$ cat config.mk
export PLATFORM = asap7
export DESIGN_NAME = btn_input_port_flat
export DESIGN_NICKNAME = d
export VERILOG_FILES = /design/src/rtl/btn_input_port_if.sv /design/src/rtl/btn_input_port.sv /design/src/flat_wrapper.sv
export SDC_FILE = /design/constraint.sdc
export NUM_CORES = 1
export LEC_CHECK = 0
export ABC_AREA = 1
export ABC_CLOCK_PERIOD_IN_PS = 227
export BUFFER_PORTS_ARGS = -buffer_cell BUFx2_ASAP7_75t_R
export CAP_MARGIN = 10
export CORE_MARGIN = 2.5
export CORE_UTILIZATION = 59
export CORNER = BC
export DETAILED_ROUTE_END_ITERATION = 10
export HOLD_SLACK_MARGIN = 12.0
export PLACE_DENSITY_LB_ADDON = 0.12
export SETUP_SLACK_MARGIN = 20.0
export SLEW_MARGIN = 20
export SYNTH_ARGS = -nofsm -noshare
export SYNTH_HDL_FRONTEND = slang
export SYNTH_SLANG_ARGS = --single-unit
$ cat constraint.sdc
# times in ps, capacitances in fF
create_clock -name clock -period 227 [get_ports clock]
set_input_delay 68.1 -clock clock [delete_from_list [all_inputs] [get_ports clock]]
set_output_delay 68.1 -clock clock [all_outputs]
set_load 5 [all_outputs]
$ cat src/rtl/btn_input_port_if.sv
// -----------------------------------------------------------------------------
// btn_input_port_if
//
// Bundles the switch/button conditioner's data and status signals so the
// conditioner and its controller share one port.
//
//   swIn      [15:0]  raw switch lines, asynchronous to the system clock
//   rdH               controller read strobe for the high byte (one cycle)
//   rdL               controller read strobe for the low byte (one cycle)
//   BTNHDout  [7:0]   debounced stable bits [15:8]
//   BTNLDout  [7:0]   debounced stable bits [7:0]
//   changed           sticky "stable vector changed since last read" flag
//   edgeH     [7:0]   sticky rising-edge bits [15:8]  (BTN_EDGE_LATCH_EN only)
//   edgeL     [7:0]   sticky rising-edge bits [7:0]   (BTN_EDGE_LATCH_EN only)
//
// Modports:
//   slave   - the conditioner (drives the debounced outputs)
//   master  - the controller / switch side (drives swIn and the read strobes)
//
// Optional feature macro: BTN_EDGE_LATCH_EN adds the edgeH/edgeL signals.
// -----------------------------------------------------------------------------
interface btn_input_port_if;
   logic [15:0] swIn;
   logic        rdH;
   logic        rdL;
   logic [7:0]  BTNHDout;
   logic [7:0]  BTNLDout;
   logic        changed;
`ifdef BTN_EDGE_LATCH_EN
   logic [7:0]  edgeH;
   logic [7:0]  edgeL;

   modport slave (
      input  swIn,
      input  rdH,
      input  rdL,
      output BTNHDout,
      output BTNLDout,
      output changed,
      output edgeH,
      output edgeL
   );

   modport master (
      output swIn,
      output rdH,
      output rdL,
      input  BTNHDout,
      input  BTNLDout,
      input  changed,
      input  edgeH,
      input  edgeL
   );
`else
   modport slave (
      input  swIn,
      input  rdH,
      input  rdL,
      output BTNHDout,
      output BTNLDout,
      output changed
   );

   modport master (
      output swIn,
      output rdH,
      output rdL,
      input  BTNHDout,
      input  BTNLDout,
      input  changed
   );
`endif
endinterface : btn_input_port_if

$ cat src/rtl/btn_input_port.sv
// -----------------------------------------------------------------------------
// btn_input_port
//
// Input conditioner for the 16 slide-switch/button lines. The raw lines are
// brought into the clock domain through a two-flop synchroniser, the whole
// 16-bit vector is debounced with a single shared settle counter, and the
// settled value is presented as a high and a low byte. A sticky "changed"
// flag tells the polling controller that the stable vector moved; either
// read strobe clears it.
//
// Parameters:
//   DEBOUNCE_CYCLES  consecutive cycles the synchronised vector must hold
//                    before it is committed (2..65535, default 16)
//
// Ports:
//   clock   system clock, all state changes on the rising edge
//   nRst    asynchronous active-low reset
//   bus     btn_input_port_if.slave (swIn, rdH, rdL in; BTNHDout, BTNLDout,
//           changed and optionally edgeH/edgeL out)
//
// Optional feature macro: BTN_EDGE_LATCH_EN
//   When defined, sticky rising-edge registers edgeH/edgeL are built. At every
//   commit they accumulate bits that went 0->1; rdH clears edgeH, rdL clears
//   edgeL, and edges discovered in the same cycle as a clear survive it.
//
// Latency: a swIn change sampled at edge k lands in the outputs at edge
// k+2+DEBOUNCE_CYCLES and raises "changed" at edge k+3+DEBOUNCE_CYCLES.
// -----------------------------------------------------------------------------
module btn_input_port #(
   parameter int unsigned DEBOUNCE_CYCLES = 16
) (
   input  logic              clock,
   input  logic              nRst,
   btn_input_port_if.slave   bus
);

   // Counter is just wide enough to hold DEBOUNCE_CYCLES-1.
   localparam int unsigned CNT_W = (DEBOUNCE_CYCLES > 1) ? $clog2(DEBOUNCE_CYCLES) : 1;
   localparam logic [CNT_W-1:0] CNT_LAST = CNT_W'(DEBOUNCE_CYCLES - 1);

   // ------------------------------------------------------------------
   // State
   // ------------------------------------------------------------------
   logic [15:0]      s1_q;
   logic [15:0]      s2_q;
   logic [15:0]      cand_q;
   logic [15:0]      cand_d;
   logic [CNT_W-1:0] cnt_q;
   logic [CNT_W-1:0] cnt_d;
   logic [15:0]      stable_q;
   logic [15:0]      stable_d;
   logic             diff_q;
   logic             diff_d;
   logic             changed_q;
   logic             changed_d;

   // Combinational helpers
   logic             commit;
   logic             rd_any;
   logic [15:0]      rise;

   // ------------------------------------------------------------------
   // Two-flop synchroniser. Nothing downstream looks at s1_q, so
   // metastability has a full cycle to resolve before it is used.
   // ------------------------------------------------------------------
   always_ff @(posedge clock or negedge nRst) begin
      if (!nRst) begin
         s1_q <= '0;
         s2_q <= '0;
      end else begin
         s1_q <= bus.swIn;
         s2_q <= s1_q;
      end
   end

   // ------------------------------------------------------------------
   // Shared debounce: any difference on any bit reloads the candidate
   // and restarts the window for the whole vector. Once the counter
   // saturates at CNT_LAST the candidate is committed every cycle; these
   // repeated commits are harmless because stable already equals cand.
   // ------------------------------------------------------------------
   always_comb begin
      cand_d   = cand_q;
      cnt_d    = cnt_q;
      stable_d = stable_q;
      commit   = 1'b0;

      if (s2_q != cand_q) begin
         cand_d = s2_q;
         cnt_d  = '0;
      end else if (cnt_q != CNT_LAST) begin
         cnt_d = cnt_q + 1'b1;
      end else begin
         stable_d = cand_q;
         commit   = 1'b1;
      end
   end

   // Rising bits of the vector being committed this cycle (zero otherwise).
   assign rise = commit ? (cand_q & ~stable_q) : 16'h0000;

   // ------------------------------------------------------------------
   // Changed flag. diff_q marks "a commit just altered stable"; it feeds
   // the sticky flag one edge later. Setting has priority over the read
   // clear so a commit that races a read is never lost.
   // ------------------------------------------------------------------
   assign rd_any = bus.rdH | bus.rdL;

   always_comb begin
      diff_d    = commit && (cand_q != stable_q);
      changed_d = diff_q | (changed_q & ~rd_any);
   end

   always_ff @(posedge clock or negedge nRst) begin
      if (!nRst) begin
         cand_q    <= '0;
         cnt_q     <= '0;
         stable_q  <= '0;
         diff_q    <= 1'b0;
         changed_q <= 1'b0;
      end else begin
         cand_q    <= cand_d;
         cnt_q     <= cnt_d;
         stable_q  <= stable_d;
         diff_q    <= diff_d;
         changed_q <= changed_d;
      end
   end

   // Outputs come straight from flops; there is no path from swIn.
   assign bus.BTNHDout = stable_q[15:8];
   assign bus.BTNLDout = stable_q[7:0];
   assign bus.changed  = changed_q;

`ifdef BTN_EDGE_LATCH_EN
   // ------------------------------------------------------------------
   // Sticky rising-edge latches. The clear removes only the bits already
   // held; edges found in the same cycle are OR-ed in after the clear.
   // ------------------------------------------------------------------
   logic [7:0] edge_h_q;
   logic [7:0] edge_h_d;
   logic [7:0] edge_l_q;
   logic [7:0] edge_l_d;

   always_comb begin
      edge_h_d = (bus.rdH ? 8'h00 : edge_h_q) | rise[15:8];
      edge_l_d = (bus.rdL ? 8'h00 : edge_l_q) | rise[7:0];
   end

   always_ff @(posedge clock or negedge nRst) begin
      if (!nRst) begin
         edge_h_q <= '0;
         edge_l_q <= '0;
      end else begin
         edge_h_q <= edge_h_d;
         edge_l_q <= edge_l_d;
      end
   end

   assign bus.edgeH = edge_h_q;
   assign bus.edgeL = edge_l_q;
`else
   // Without the edge latches the rising-bit vector has no consumer.
   logic unused_rise;
   assign unused_rise = ^rise;
`endif

endmodule : btn_input_port
$ cat src/flat_wrapper.sv
// flat-port wrapper written by rule: the top's interface ports become plain ports
module btn_input_port_flat 
#(
   parameter int unsigned DEBOUNCE_CYCLES = 16
)
  (clock, nRst, bus_swIn, bus_rdH, bus_rdL, bus_BTNHDout, bus_BTNLDout, bus_changed);
  btn_input_port_if bus_i ();
  input  logic clock;
  input  logic nRst;
  input wire logic [$bits(bus_i.swIn)-1:0] bus_swIn;
  input wire logic [$bits(bus_i.rdH)-1:0] bus_rdH;
  input wire logic [$bits(bus_i.rdL)-1:0] bus_rdL;
  output wire logic [$bits(bus_i.BTNHDout)-1:0] bus_BTNHDout;
  output wire logic [$bits(bus_i.BTNLDout)-1:0] bus_BTNLDout;
  output wire logic [$bits(bus_i.changed)-1:0] bus_changed;
  assign bus_i.swIn = bus_swIn;
  assign bus_i.rdH = bus_rdH;
  assign bus_i.rdL = bus_rdL;
  assign bus_BTNHDout = bus_i.BTNHDout;
  assign bus_BTNLDout = bus_i.BTNLDout;
  assign bus_changed = bus_i.changed;
  btn_input_port #(.DEBOUNCE_CYCLES(DEBOUNCE_CYCLES)) u_core (.clock(clock), .nRst(nRst), .bus(bus_i));
endmodule
Word-level counts from Yosys, hierarchy flattened
Index checks and enable logic that the tools add are counted.
- bits of input ports: 20
- output and inout port bits: 17
- bits in registers: 70
- word-level logic and storage cells: 24
- mux-type cells: 4
- bitwise operators: 6
- $add $sub $neg: 1
- eq/ne operators: 3
- reductions and logical operators: 3
- operators by type and width (operator ; number):
    != test 16 bit ; 2
    two-way mux 4 bit ; 2
    adder 4 x 1 -> 4 bit (second input constant) ; 1
    != test 4 bit (second input constant) ; 1
    NOT 1 bit ; 3
    two-way mux 1 bit ; 2
    bitwise OR 1 bit ; 2
    AND reduction 2 bit ; 1
    nonzero test 2 bit ; 1
    bitwise AND 1 bit ; 1
    logical AND 1 bit ; 1

Longest topological paths before layout
Gate-level depths: netlist of run 1.
- word-level depth: 4
- mapped depth: 9
- depth with buffers taken out: 8

Least setup slack after synthesis of run 1
Ideal clock, no wire load.
- path kind: register to register
- from: register u_core.cand_q[0]
- to: register u_core.stable_q[10]
- arrival time: 169.7 ps
- data required time: 212.0 ps
- library setup time: 15.0 ps
- period minus slack after synthesis: 184.7 ps
- stages on the path, launching flop included: 9
- buffers on the path: 1
- setup slack: 42.3 ps
- path through: DFFASRHQNx1 XOR2x1 NOR2x1 NAND2x2 NOR2x2 NAND2x2 BUFx12f OAI21x1 NAND2x2
- word-level cells in the longest chain between the ends: 3
- RTL lines (element ; RTL line ; RTL):
    from (decl) ; btn_input_port.sv:46 ; logic [15:0] cand_q;
    from (signal assigned) ; btn_input_port.sv:122 ; cand_q <= cand_d;
    != test 16 bit ; btn_input_port.sv:88 ; if (s2_q != cand_q) begin
    NOT 1 bit (no source line) ; - ;
    AND reduction 2 bit (no source line) ; - ;
    to (signal assigned) ; btn_input_port.sv:124 ; stable_q <= stable_d;
    to (decl) ; btn_input_port.sv:50 ; logic [15:0] stable_q;
Every way passes these cells.
A chain may end at the register's enable or synchronous reset.

Worst setup path in the final report of run 1
- from: register u_core.stable_q[11]
- to: output port bus_BTNHDout[3]
- RTL lines (element ; RTL line ; RTL):
    to (decl) ; flat_wrapper.sv:13 ; output wire logic [$bits(bus_i.BTNHDout)-1:0] bus_BTNHDout;
No word-level cell between the ends.

==> results of run 1 <==
## path summary, 6_finish.rpt
check	startpoint	end	slack [ps]	depth (start not counted)
setup / recovery	u_core.stable_q[11]	bus_BTNHDout[3]	25	2
hold / removal	bus_swIn[12]	u_core.s1_q[12]	18	1
max in group asynchronous	nRst	u_core.s1_q[1]	140	2
setup reg to reg	u_core.cnt_q[0]	u_core.stable_q[8]	31	5
hold reg to reg	u_core.s1_q[13]	u_core.s2_q[13]	28	1
min in group asynchronous	nRst	u_core.cand_q[12]	29	1
## power groups by stage
stage                     logic (uW)  registers (uW)  clock network, uW
after floorplan                 74.6             371                  0
after global placement          95.6             373                  0
after detailed placement        96.7             373                  0
after CTS                       97.1             363                274
after global routing             102             364                290
final                           97.0             363                270
## cells by family after synthesis
family | synth area share [%]
flops | 53.8
buf+inv | 7.95
xor+xnor | 14.8
other cells | 0.0886
compound gates | 6.17
simple gates | 17.3
## stage by stage
| step | utilization [%] | hold slack, ps | instances | area (um2) |
|---|---|---|---|---|
| floorplan | - | 30.8 | 358 | 52.4 |
| global placement | 70.2 | 30.9 | 459 | 56.7 |
| detailed placement | 70.2 | 31.2 | 459 | 56.7 |
| CTS | 72.1 | 15.8 | 477 | 58.3 |
| global route | 73.5 | 13.1 | 488 | 59.4 |
| finish | 73.5 | 17.8 | 488 | 59.4 |
## layer usage
| metal | share of wire, % | global-route usage, % |
|---|---|---|
| M7 | 0 | 0 |
| M6 | 0 | 0 |
| M5 | 4.8 | 2.22 |
| M4 | 9.9 | 2.04 |
| M3 | 48 | 9.51 |
| M2 | 37 | 10.5 |
## sequential cells by signal, summed over array words and instances, names as in the netlist
name / cells
u_core.cand_q: 16
u_core.s1_q: 16
u_core.s2_q: 16
u_core.stable_q: 16
u_core.cnt_q: 4
u_core.bus.changed: 1
u_core.diff_q: 1
## cells in the final DEF (no fill, tap or decap)
cell         count
NOR2x2           2
OA21x2           3
XOR2x1          14
XOR2x2           2
NAND2x1         17
BUFx3           13
INVx2            5
AO21x1           2
AOI22x1          4
INVx5            1
XNOR2x1          2
AND3x1           2
NOR2x1          14
AND2x2           2
BUFx12           1
DFFASRHQNx1     70
NAND2x2         15
AND4x1           4
AOI21x1          1
INVx1           64
NAND3x1         16
OAI21x1         16
TIEHIx1         70
INVx3            5
BUFx2           46
BUFx6f           5
XNOR2x2         26
## critical path: stages (launching register included)
cell	delay [ps]
DFFASRHQNx1	51
INVx2	14
BUFx2	22
## area by class of cell
cell class	count	area (um2)
multi-input combinational	142	18.9
clock buffer	11	0.962
tie	70	3.06
clock inverter	5	0.394
sequential	70	26.5
timing repair buffer	54	4.49
inverter	70	3.16
tap	66	1.92
fill	420	21.4
## what timing repair did
item / 4_1_cts / 5_1_grt
hold buffers: 0 / 0
pin swaps: 0 / 1
setup buffers: 2 / 11
endpoints found under the setup margin: 2 / 17
resized for setup: 0 / 2
==> flow_summary_export.csv, run 1 <==
group,metric,value,unit
detailed_routing,dr.pass1.iters,3,
sta,rsz0062_at_grt,"yes",
power_and_ir_drop,p_sw,239,uW
worst_hold_path,hp-class,"in -> reg",
critical_path,critPathArrivalTime,134,ps
clocking,clkTransAtPathRegs,27,ps
placement,pre_cts_slack,31.6,ps
global_routing,grt_overflow_total,0,
power_and_ir_drop,p_int,491,uW
detailed_routing,ant_nets,0,
critical_path,crit_path_start_kind,"flop",
critical_path,worstPathRequired,159,ps
placement,hpwl,604,um
global_routing,grt_pass1_vias,2537,
synth,synthDistinctLibCells,26,
finish,area_delta_synth_final,20.3,%
clocking,h-tree-depth,3,
sta,hold_viol,0,
global_routing,grt_usage,4.94,%
detailed_routing,drc_errors,0,
detailed_routing,via_per_inst,5.38,
global_routing,grt_max_degree,27,
critical_path,crit_path_end_kind,"output port",
power_and_ir_drop,p_leak,0.0298,uW
sta,maxSlewViolCount,0,
synth,yosys_warnings,1,
sta,tns,0,ps
die,die_area,200,um2
sta,setup-violations-final,0,
detailed_routing,drt-total-wl,766,um
die,initial_core_util,61.1,%
synth,yosysSeqAreaShare,53.8,%
detailed_routing,wl_m3,371,um
sta,fin_crit,202,ps
flow_run,drv_cap,0,
placement,port_buffers,36,
sta,setup_ws,25.4,ps
synth,synth-main-ff-cell,"DFFASRHQNx1",
sta,skew,4.76,ps
synth,yosysMostFrequentCell,"DFFASRHQNx1",
power_and_ir_drop,power,729,uW
clocking,cts_tree,"done",
global_routing,grt_pass1_wl,1250,um
power_and_ir_drop,clkPwrFrac,37.0,%
power_and_ir_drop,ir_drop,3.75,mV
synth,yosysTopAreaCell,"DFFASRHQNx1",
clocking,cts.sinks,70,
clocking,cts_max_path_buffers,2,
critical_path,path_max_fanout,3,
die,rows,33,
die,fp.dieH,14.1,um
die,ios,37,
finish,antenna-diode-count,0,
clocking,cts_buffers,9,
run_status,status,"finished clean",
clocking,cts_root_buffer,"BUFx2",
placement,gp_congestion,0.553,
power_and_ir_drop,combPwrFrac,13.3,%
detailed_routing,wl_m4,76,um
detailed_routing,num_vias,2625,
synth,syn_area,49.4,um2
detailed_routing,wl_per_cell,1.57,um
sta,tightest_slew,85.5,ps
synth,synthArstFlopShare,100,%
detailed_routing,drt_iter0_markers,73,
synth,ys_ff_latch,70,
power_and_ir_drop,pwr-share-seq,49.7,%
synth,syn_area_per_cell,0.171,um2
synth,postSynthCellCount,289,
sta,slew_headroom,73.3,%
synth,synth_area_leaders,"DFFASRHQNx1 (54%), XNOR2x2 (8.4%), INVx1 (5.8%)",
finish,layout-drive-gt1-share,29.9,%
detailed_routing,drt-m2-wl,280,um
critical_path,worstSetupPathType,"reg -> out",
power_and_ir_drop,p_sw_share,32.7,%
synth,synth_top_area_share,53.8,%
sta,fin_crit_sh,88.8,%
power_and_ir_drop,cellPowerDensity,12300,mW/mm2
clocking,clk_latency,46,ps
die,core_area,80.8,um2
synth,ys_top_cells_by_count,"DFFASRHQNx1 (70), INVx1 (66), XNOR2x2 (26), NAND2x1 (17)",
finish,nets,437,
die,die_x,14.1,um
sta,clock.fmax,4.96,GHz
Note: power is estimated with default switching activity, not from simulation.
==> run 2, diff against run 1 <==
--- a/config.mk
+++ b/config.mk
@@ -8,3 +8,2 @@
 export ABC_AREA = 1
-export ABC_CLOCK_PERIOD_IN_PS = 227
 export BUFFER_PORTS_ARGS = -buffer_cell BUFx2_ASAP7_75t_R
@@ -16,2 +15,3 @@
 export HOLD_SLACK_MARGIN = 12.0
+export MAX_ROUTING_LAYER = M5
 export PLACE_DENSITY_LB_ADDON = 0.12
==> constraint.sdc (replaced) <==
# times in ps, capacitances in fF
create_clock -name clock -period 227 [get_ports clock]
set_input_delay 0 -clock clock [delete_from_list [all_inputs] [get_ports clock]]
set_output_delay 0 -clock clock [all_outputs]
set_load 5 [all_outputs]
==> run 2 against run 1 <==
  * First-iteration DRC count is 4.1% lower
  * Final area is 11% higher
  * Global-route usage is 3.0 points higher
  * Die area stayed put
  * Final cell count is 19% higher
  * Clock power is 25% higher
  * Routed wire length is 25% higher
==> flow_summary_export.csv, run 2 (same netlist as run 1, synthesis figures left out) <==
group,metric,value,unit
run_status,status,"finished clean",
clocking,cts.sinks,70,
sta,maxSlewViolCount,0,
clocking,cts_tree,"done",
clocking,clkTransAtPathRegs,26,ps
detailed_routing,drc_errors,0,
die,initial_core_util,61.1,%
critical_path,crit_path_end_kind,"flop",
sta,setup_ws,26.2,ps
detailed_routing,dr.pass1.iters,4,
detailed_routing,drt-total-wl,956,um
sta,skew,4.29,ps
sta,setup-violations-final,0,
clocking,cts_max_path_buffers,2,
global_routing,grt_pass1_wl,1530,um
power_and_ir_drop,cellPowerDensity,12700,mW/mm2
finish,layout_commonest_cell,"BUFx2",
placement,pre_cts_slack,32.2,ps
placement,port_buffers,36,
finish,n_fill_cell,350,
sta,tns,0,ps
finish,antenna-diode-count,0,
flow_run,drv_cap,0,
placement,hpwl,610,um
finish,nets,531,
die,core_area,80.8,um2
finish,area_delta_synth_final,34.1,%
detailed_routing,ant_nets,0,
critical_path,path_max_fanout,16,
die,rows,33,
critical_path,worstPathRequired,260,ps
detailed_routing,via_per_inst,5.42,
detailed_routing,wl_per_cell,1.65,um
placement,dpl_cell_area,56.6,um2
clocking,cts_root_buffer,"BUFx2",
global_routing,grt_max_degree,50,
critical_path,worstSetupPathType,"reg -> reg",
clocking,h-tree-depth,3,
global_routing,grt_usage,7.98,%
power_and_ir_drop,ir_drop,3.78,mV
critical_path,critPathArrivalTime,234,ps
finish,stdcell_area,66.2,um2
finish,layout-drive-gt1-share,42.0,%
critical_path,crit_path_start_kind,"flop",
finish,final_cell_mix,"BUFx2 (152), DFFASRHQNx1 (70), TIEHIx1 (70)",
sta,fin_crit_sh,88.4,%
worst_hold_path,hp-class,"in -> async",
sta,rsz0062_at_grt,"no",
sta,clock.fmax,4.98,GHz
clocking,cts_buffers,9,
clocking,clk_latency,47,ps
power_and_ir_drop,p_leak,0.0325,uW
placement,gp_congestion,0.613,
global_routing,grt_pass1_vias,3145,
sta,tightest_slew,82.3,ps
sta,hold_viol,0,
die,die_area,200,um2
detailed_routing,num_vias,3145,
die,fp.dieH,14.1,um
detailed_routing,drt_iter0_markers,70,
sta,slew_headroom,74.3,%
die,die_x,14.1,um
global_routing,grt_overflow_total,0,
die,ios,37,
sta,hold_ws,16.2,ps
sta,fin_crit,201,ps
==> run 2: timing repair <==
item / CTS / global route
endpoints found under the setup margin: 0 / 3
setup buffers: 0 / 1
hold endpoints to repair: 87 / 2
hold buffers: 101 / 6
gates resized for setup: 0 / 1
==> run 2: routing by layer <==
metal / part of all wire [%] / wire length, um / global-route usage [%]
M3: 54 / 520 / 13.3
M5: 3.9 / 37 / 2.24
M2: 32 / 307 / 11.6
M6: 0 / 0 / -
M4: 9.5 / 91 / 2.56
M7: 0 / 0 / -
==> run 2: path summary, 6_finish.rpt <==
path	endpoint	cells past startpoint	slack, ps	from
worst max-delay path	u_core.stable_q[5]	7	26	u_core.cand_q[10]
worst min-delay path	u_core.s2_q[12]	6	16	nRst
worst max register to register	u_core.stable_q[5]	7	26	u_core.cand_q[10]
worst min register to register	u_core.s2_q[3]	1	29	u_core.s1_q[3]
max in group asynchronous	u_core.cand_q[7]	7	139	nRst
min in group clock	u_core.bus.changed	7	18	bus_rdL
==> run 2: final cells by class <==
type                            instances  area [um2]  share of cell area, %
Tap cell                               66        1.92                   2.91
Timing Repair Buffer                  148        11.0                   16.6
Inverter                               70        3.15                   4.76
Multi-Input combinational cell        142        18.9                   28.5
Clock buffer                           13        1.59                   2.40
Sequential cell                        70        26.5                   40.1
Tie cell                               70        3.06                   4.63
Clock inverter                          1       0.102                  0.154
==> run 2: critical path: stages (launching register included) <==
cell	delay, ps
DFFASRHQNx1	61
XOR2x1	22
NOR2x1	11
NAND2x1	16
NOR2x2	12
NAND2x2	34
OAI21x1	16
NAND2x2	11
==> run 2: power breakdown <==
part	total, uW	internal (uW)	switching [uW]	leakage [uW]
logic	139	76.1	62.9	0.0232
clock network	338	175	163	0.00139
registers	363	343	20.2	0.00790
total	840	594	246	0.0325
==> run 2: metrics by stage <==
step                      power [uW]  cells  utilization [%]
after global routing             863    580             81.9
final                            840    580             81.9
after global placement           467    458             70.0
after CTS                        834    573             81.2
after detailed placement         469    458             70.0
after floorplan                  446    358                -
==> run 3, diff against run 2 <==
- ABC_AREA: 1 -> unset
- CORE_UTILIZATION: 59 -> 58
==> run 3 against run 2 <==
  * Combinational power down 16%
  * Register-to-register slack worse by 7 ps
  * Routed wire length down 6.7%
  * Hold slack better by 3.5 ps
  * Critical path type unchanged
==> flow_summary_export.csv, run 3 <==
group,metric,value,unit
run_status,status,"finished clean",
synth,syn_area_per_cell,0.188,um2
synth,yosysMostFrequentCell,"DFFASRHQNx1",
sta,rsz0062_at_grt,"yes",
sta,skew,4.88,ps
synth,syn_area,40.6,um2
finish,antenna-diode-count,0,
sta,clock.fmax,4.81,GHz
finish,n_fill_cell,245,
clocking,h-tree-depth,3,
synth,postSynthCellCount,216,
synth,yosys.area_share.simple,8.93,%
synth,synth_compound_area_share,6.13,%
placement,dp_cells,381,
critical_path,crit_family,"simple AND/OR/NAND/NOR gates",
detailed_routing,drt-total-wl,892,um
clocking,cts_max_path_buffers,2,
placement,hpwl,472,um
global_routing,grt_pass1_wl,1330,um
global_routing,m2_usage,11.8,%
sta,hold_viol,0,
sta,tightest_slew,88.7,ps
worst_hold_path,hp-class,"in -> async",
finish,final_cell_mix,"BUFx2 (156), DFFASRHQNx1 (70), TIEHIx1 (70)",
synth,ys_ff_latch,70,
finish,nets,479,
clocking,cts_buffers,9,
detailed_routing,num_vias,2926,
finish,layout-drive-gt1-share,47.6,%
die,die_area,179,um2
critical_path,path_cells,"XOR2x2 -> OR4x1 -> OR2x2 -> OR4x1 -> BUFx6f -> AOI21x1",
power_and_ir_drop,ir_drop,5.07,mV
synth,yosysSeqAreaShare,65.3,%
critical_path,crit_top_cell,"OR4x1",
synth,synth-main-ff-cell,"DFFASRHQNx1",
critical_path,cpPeakStageDelay,51,ps
clocking,clk_latency,48,ps
finish,finalNonFillerCells,524,
critical_path,rrSetupSlack,19,ps
detailed_routing,via_per_inst,5.58,
detailed_routing,ant_nets,0,
synth,ys_top_cells_by_count,"DFFASRHQNx1 (70), INVx1 (50), AND4x1 (18), AOI21x1 (17)",
critical_path,crit_slowest_cell,"DFFASRHQNx1",
synth,synth_xor_area_share,12.6,%
finish,area_delta_synth_final,45.1,%
detailed_routing,drt_iter0_markers,145,
sta,fin_crit,208,ps
global_routing,grt_usage,7.50,%
clocking,cts_tree,"done",
synth,synth_area_leaders,"DFFASRHQNx1 (65%), XNOR2x2 (6.3%), XOR2x2 (6.3%)",
placement,pre_cts_slack,20.7,ps
die,fp.dieH,13.4,um
synth,synth_adder_area_share,0,%
sta,setup_ws,19.0,ps
synth,synthDistinctLibCells,22,
critical_path,worstSetupPathType,"reg -> reg",
synth,synth_comb_area_leader,"XOR/XNOR gates",
sta,maxSlewViolCount,0,
critical_path,cp_num_buf_inv,1,
die,rows,30,
critical_path,crit_path_end_kind,"flop",
synth,yosysTopAreaCell,"DFFASRHQNx1",
global_routing,grt_max_degree,41,
detailed_routing,drc_errors,0,
detailed_routing,wl_per_cell,1.70,um
clocking,clkTransAtPathRegs,29,ps
die,ios,37,
sta,fin_crit_sh,91.6,%
finish,layout_commonest_cell,"BUFx2",
synth,synth_top_area_share,65.3,%
die,initial_core_util,60.3,%
sta,hold_ws,19.7,ps
global_routing,grt_overflow_total,0,
detailed_routing,dr.pass1.iters,4,
clocking,cts_root_buffer,"BUFx2",
placement,gp_congestion,0.613,
die,core_area,67.4,um2
critical_path,path_max_fanout,9,
placement,port_buffers,36,
flow_run,drv_cap,0,
global_routing,grt.busiest_layer,"M3",
sta,slew_headroom,72.3,%
synth,synthArstFlopShare,100,%
critical_path,worstPathRequired,261,ps
critical_path,critPathArrivalTime,242,ps
global_routing,grtUsagem4,2.67,%
critical_path,crit_path_start_kind,"flop",
clocking,cts.sinks,70,
sta,setup-violations-final,0,
synth,yosys_warnings,1,
die,die_x,13.4,um
power_and_ir_drop,cellPowerDensity,12900,mW/mm2
power_and_ir_drop,p_leak,0.0273,uW
global_routing,use_m3,11.8,%
global_routing,grt_pass1_vias,2733,
sta,tns,0,ps
## run 3: path summary, 6_finish.rpt
kind	start	cells past startpoint	end
max reg2reg	u_core.s2_q[13]	6	u_core.stable_q[9]
min reg2reg	u_core.s1_q[8]	1	u_core.s2_q[8]
min	nRst	6	u_core.s1_q[5]
max in group asynchronous	nRst	7	u_core.stable_q[10]
max	u_core.s2_q[13]	6	u_core.stable_q[9]
min in group clock	bus_swIn[15]	7	u_core.s1_q[15]
## run 3: timing repair
action                     in CTS  in global routing
pin swaps                       0                  1
setup endpoints to repair      17                 17
setup buffers                   8                  8
hold endpoints to repair       85                  2
hold buffers                  103                  7
cloned                          0                  1
gates resized for setup         0                  3
## run 3: logic make-up after synthesis
group | after synthesis
AO/OA/AOI/OAI | 21
XOR/XNOR | 32
buffers and inverters | 55
flip-flops | 70
other | 1
AND/OR/NAND/NOR | 37
## run 3: layout make-up
class | instances | area (um2) | area share, %
Clock buffer | 11 | 0.962 | 1.63
Tie cell | 70 | 3.06 | 5.19
Tap cell | 60 | 1.75 | 2.97
Timing Repair Buffer | 168 | 12.7 | 21.6
Clock inverter | 5 | 0.481 | 0.816
Inverter | 50 | 2.19 | 3.71
Multi-Input combinational cell | 90 | 11.3 | 19.1
Sequential cell | 70 | 26.5 | 45.0
## run 3: per-layer routing
metal / routed length, um / share of wire [%] / vias up
M3: 460 / 52 / 237
M4: 120 / 13 / 36
M7: 0 / 0 / -
M1: - / - / 1090
M5: 27 / 3.0 / 0
M6: 0 / 0 / 0
M2: 283 / 32 / 1563
## run 3: worst register-to-register path, stage delays in order (launching register included)
cell and delay, ps:
DFFASRHQNx1 51, XOR2x2 24, OR4x1 30, OR2x2 20, OR4x1 35, BUFx6f 21, AOI21x1 14
## run 3: report_power, final
part,total (uW),internal [uW],switching [uW]
sequential,354,343,11.0
clock,291,106,185
combinational,117,68.3,48.6
total,762,518,244
## run 3: stage by stage
step / instance area, um2 / utilization (%) / total power, uW
after global routing: 59.0 / 87.6 / 780
after floorplan: 43.7 / - / 407
after detailed placement: 48.0 / 71.2 / 428
after CTS: 57.6 / 85.5 / 747
final: 59.0 / 87.6 / 762
after global placement: 48.0 / 71.2 / 427
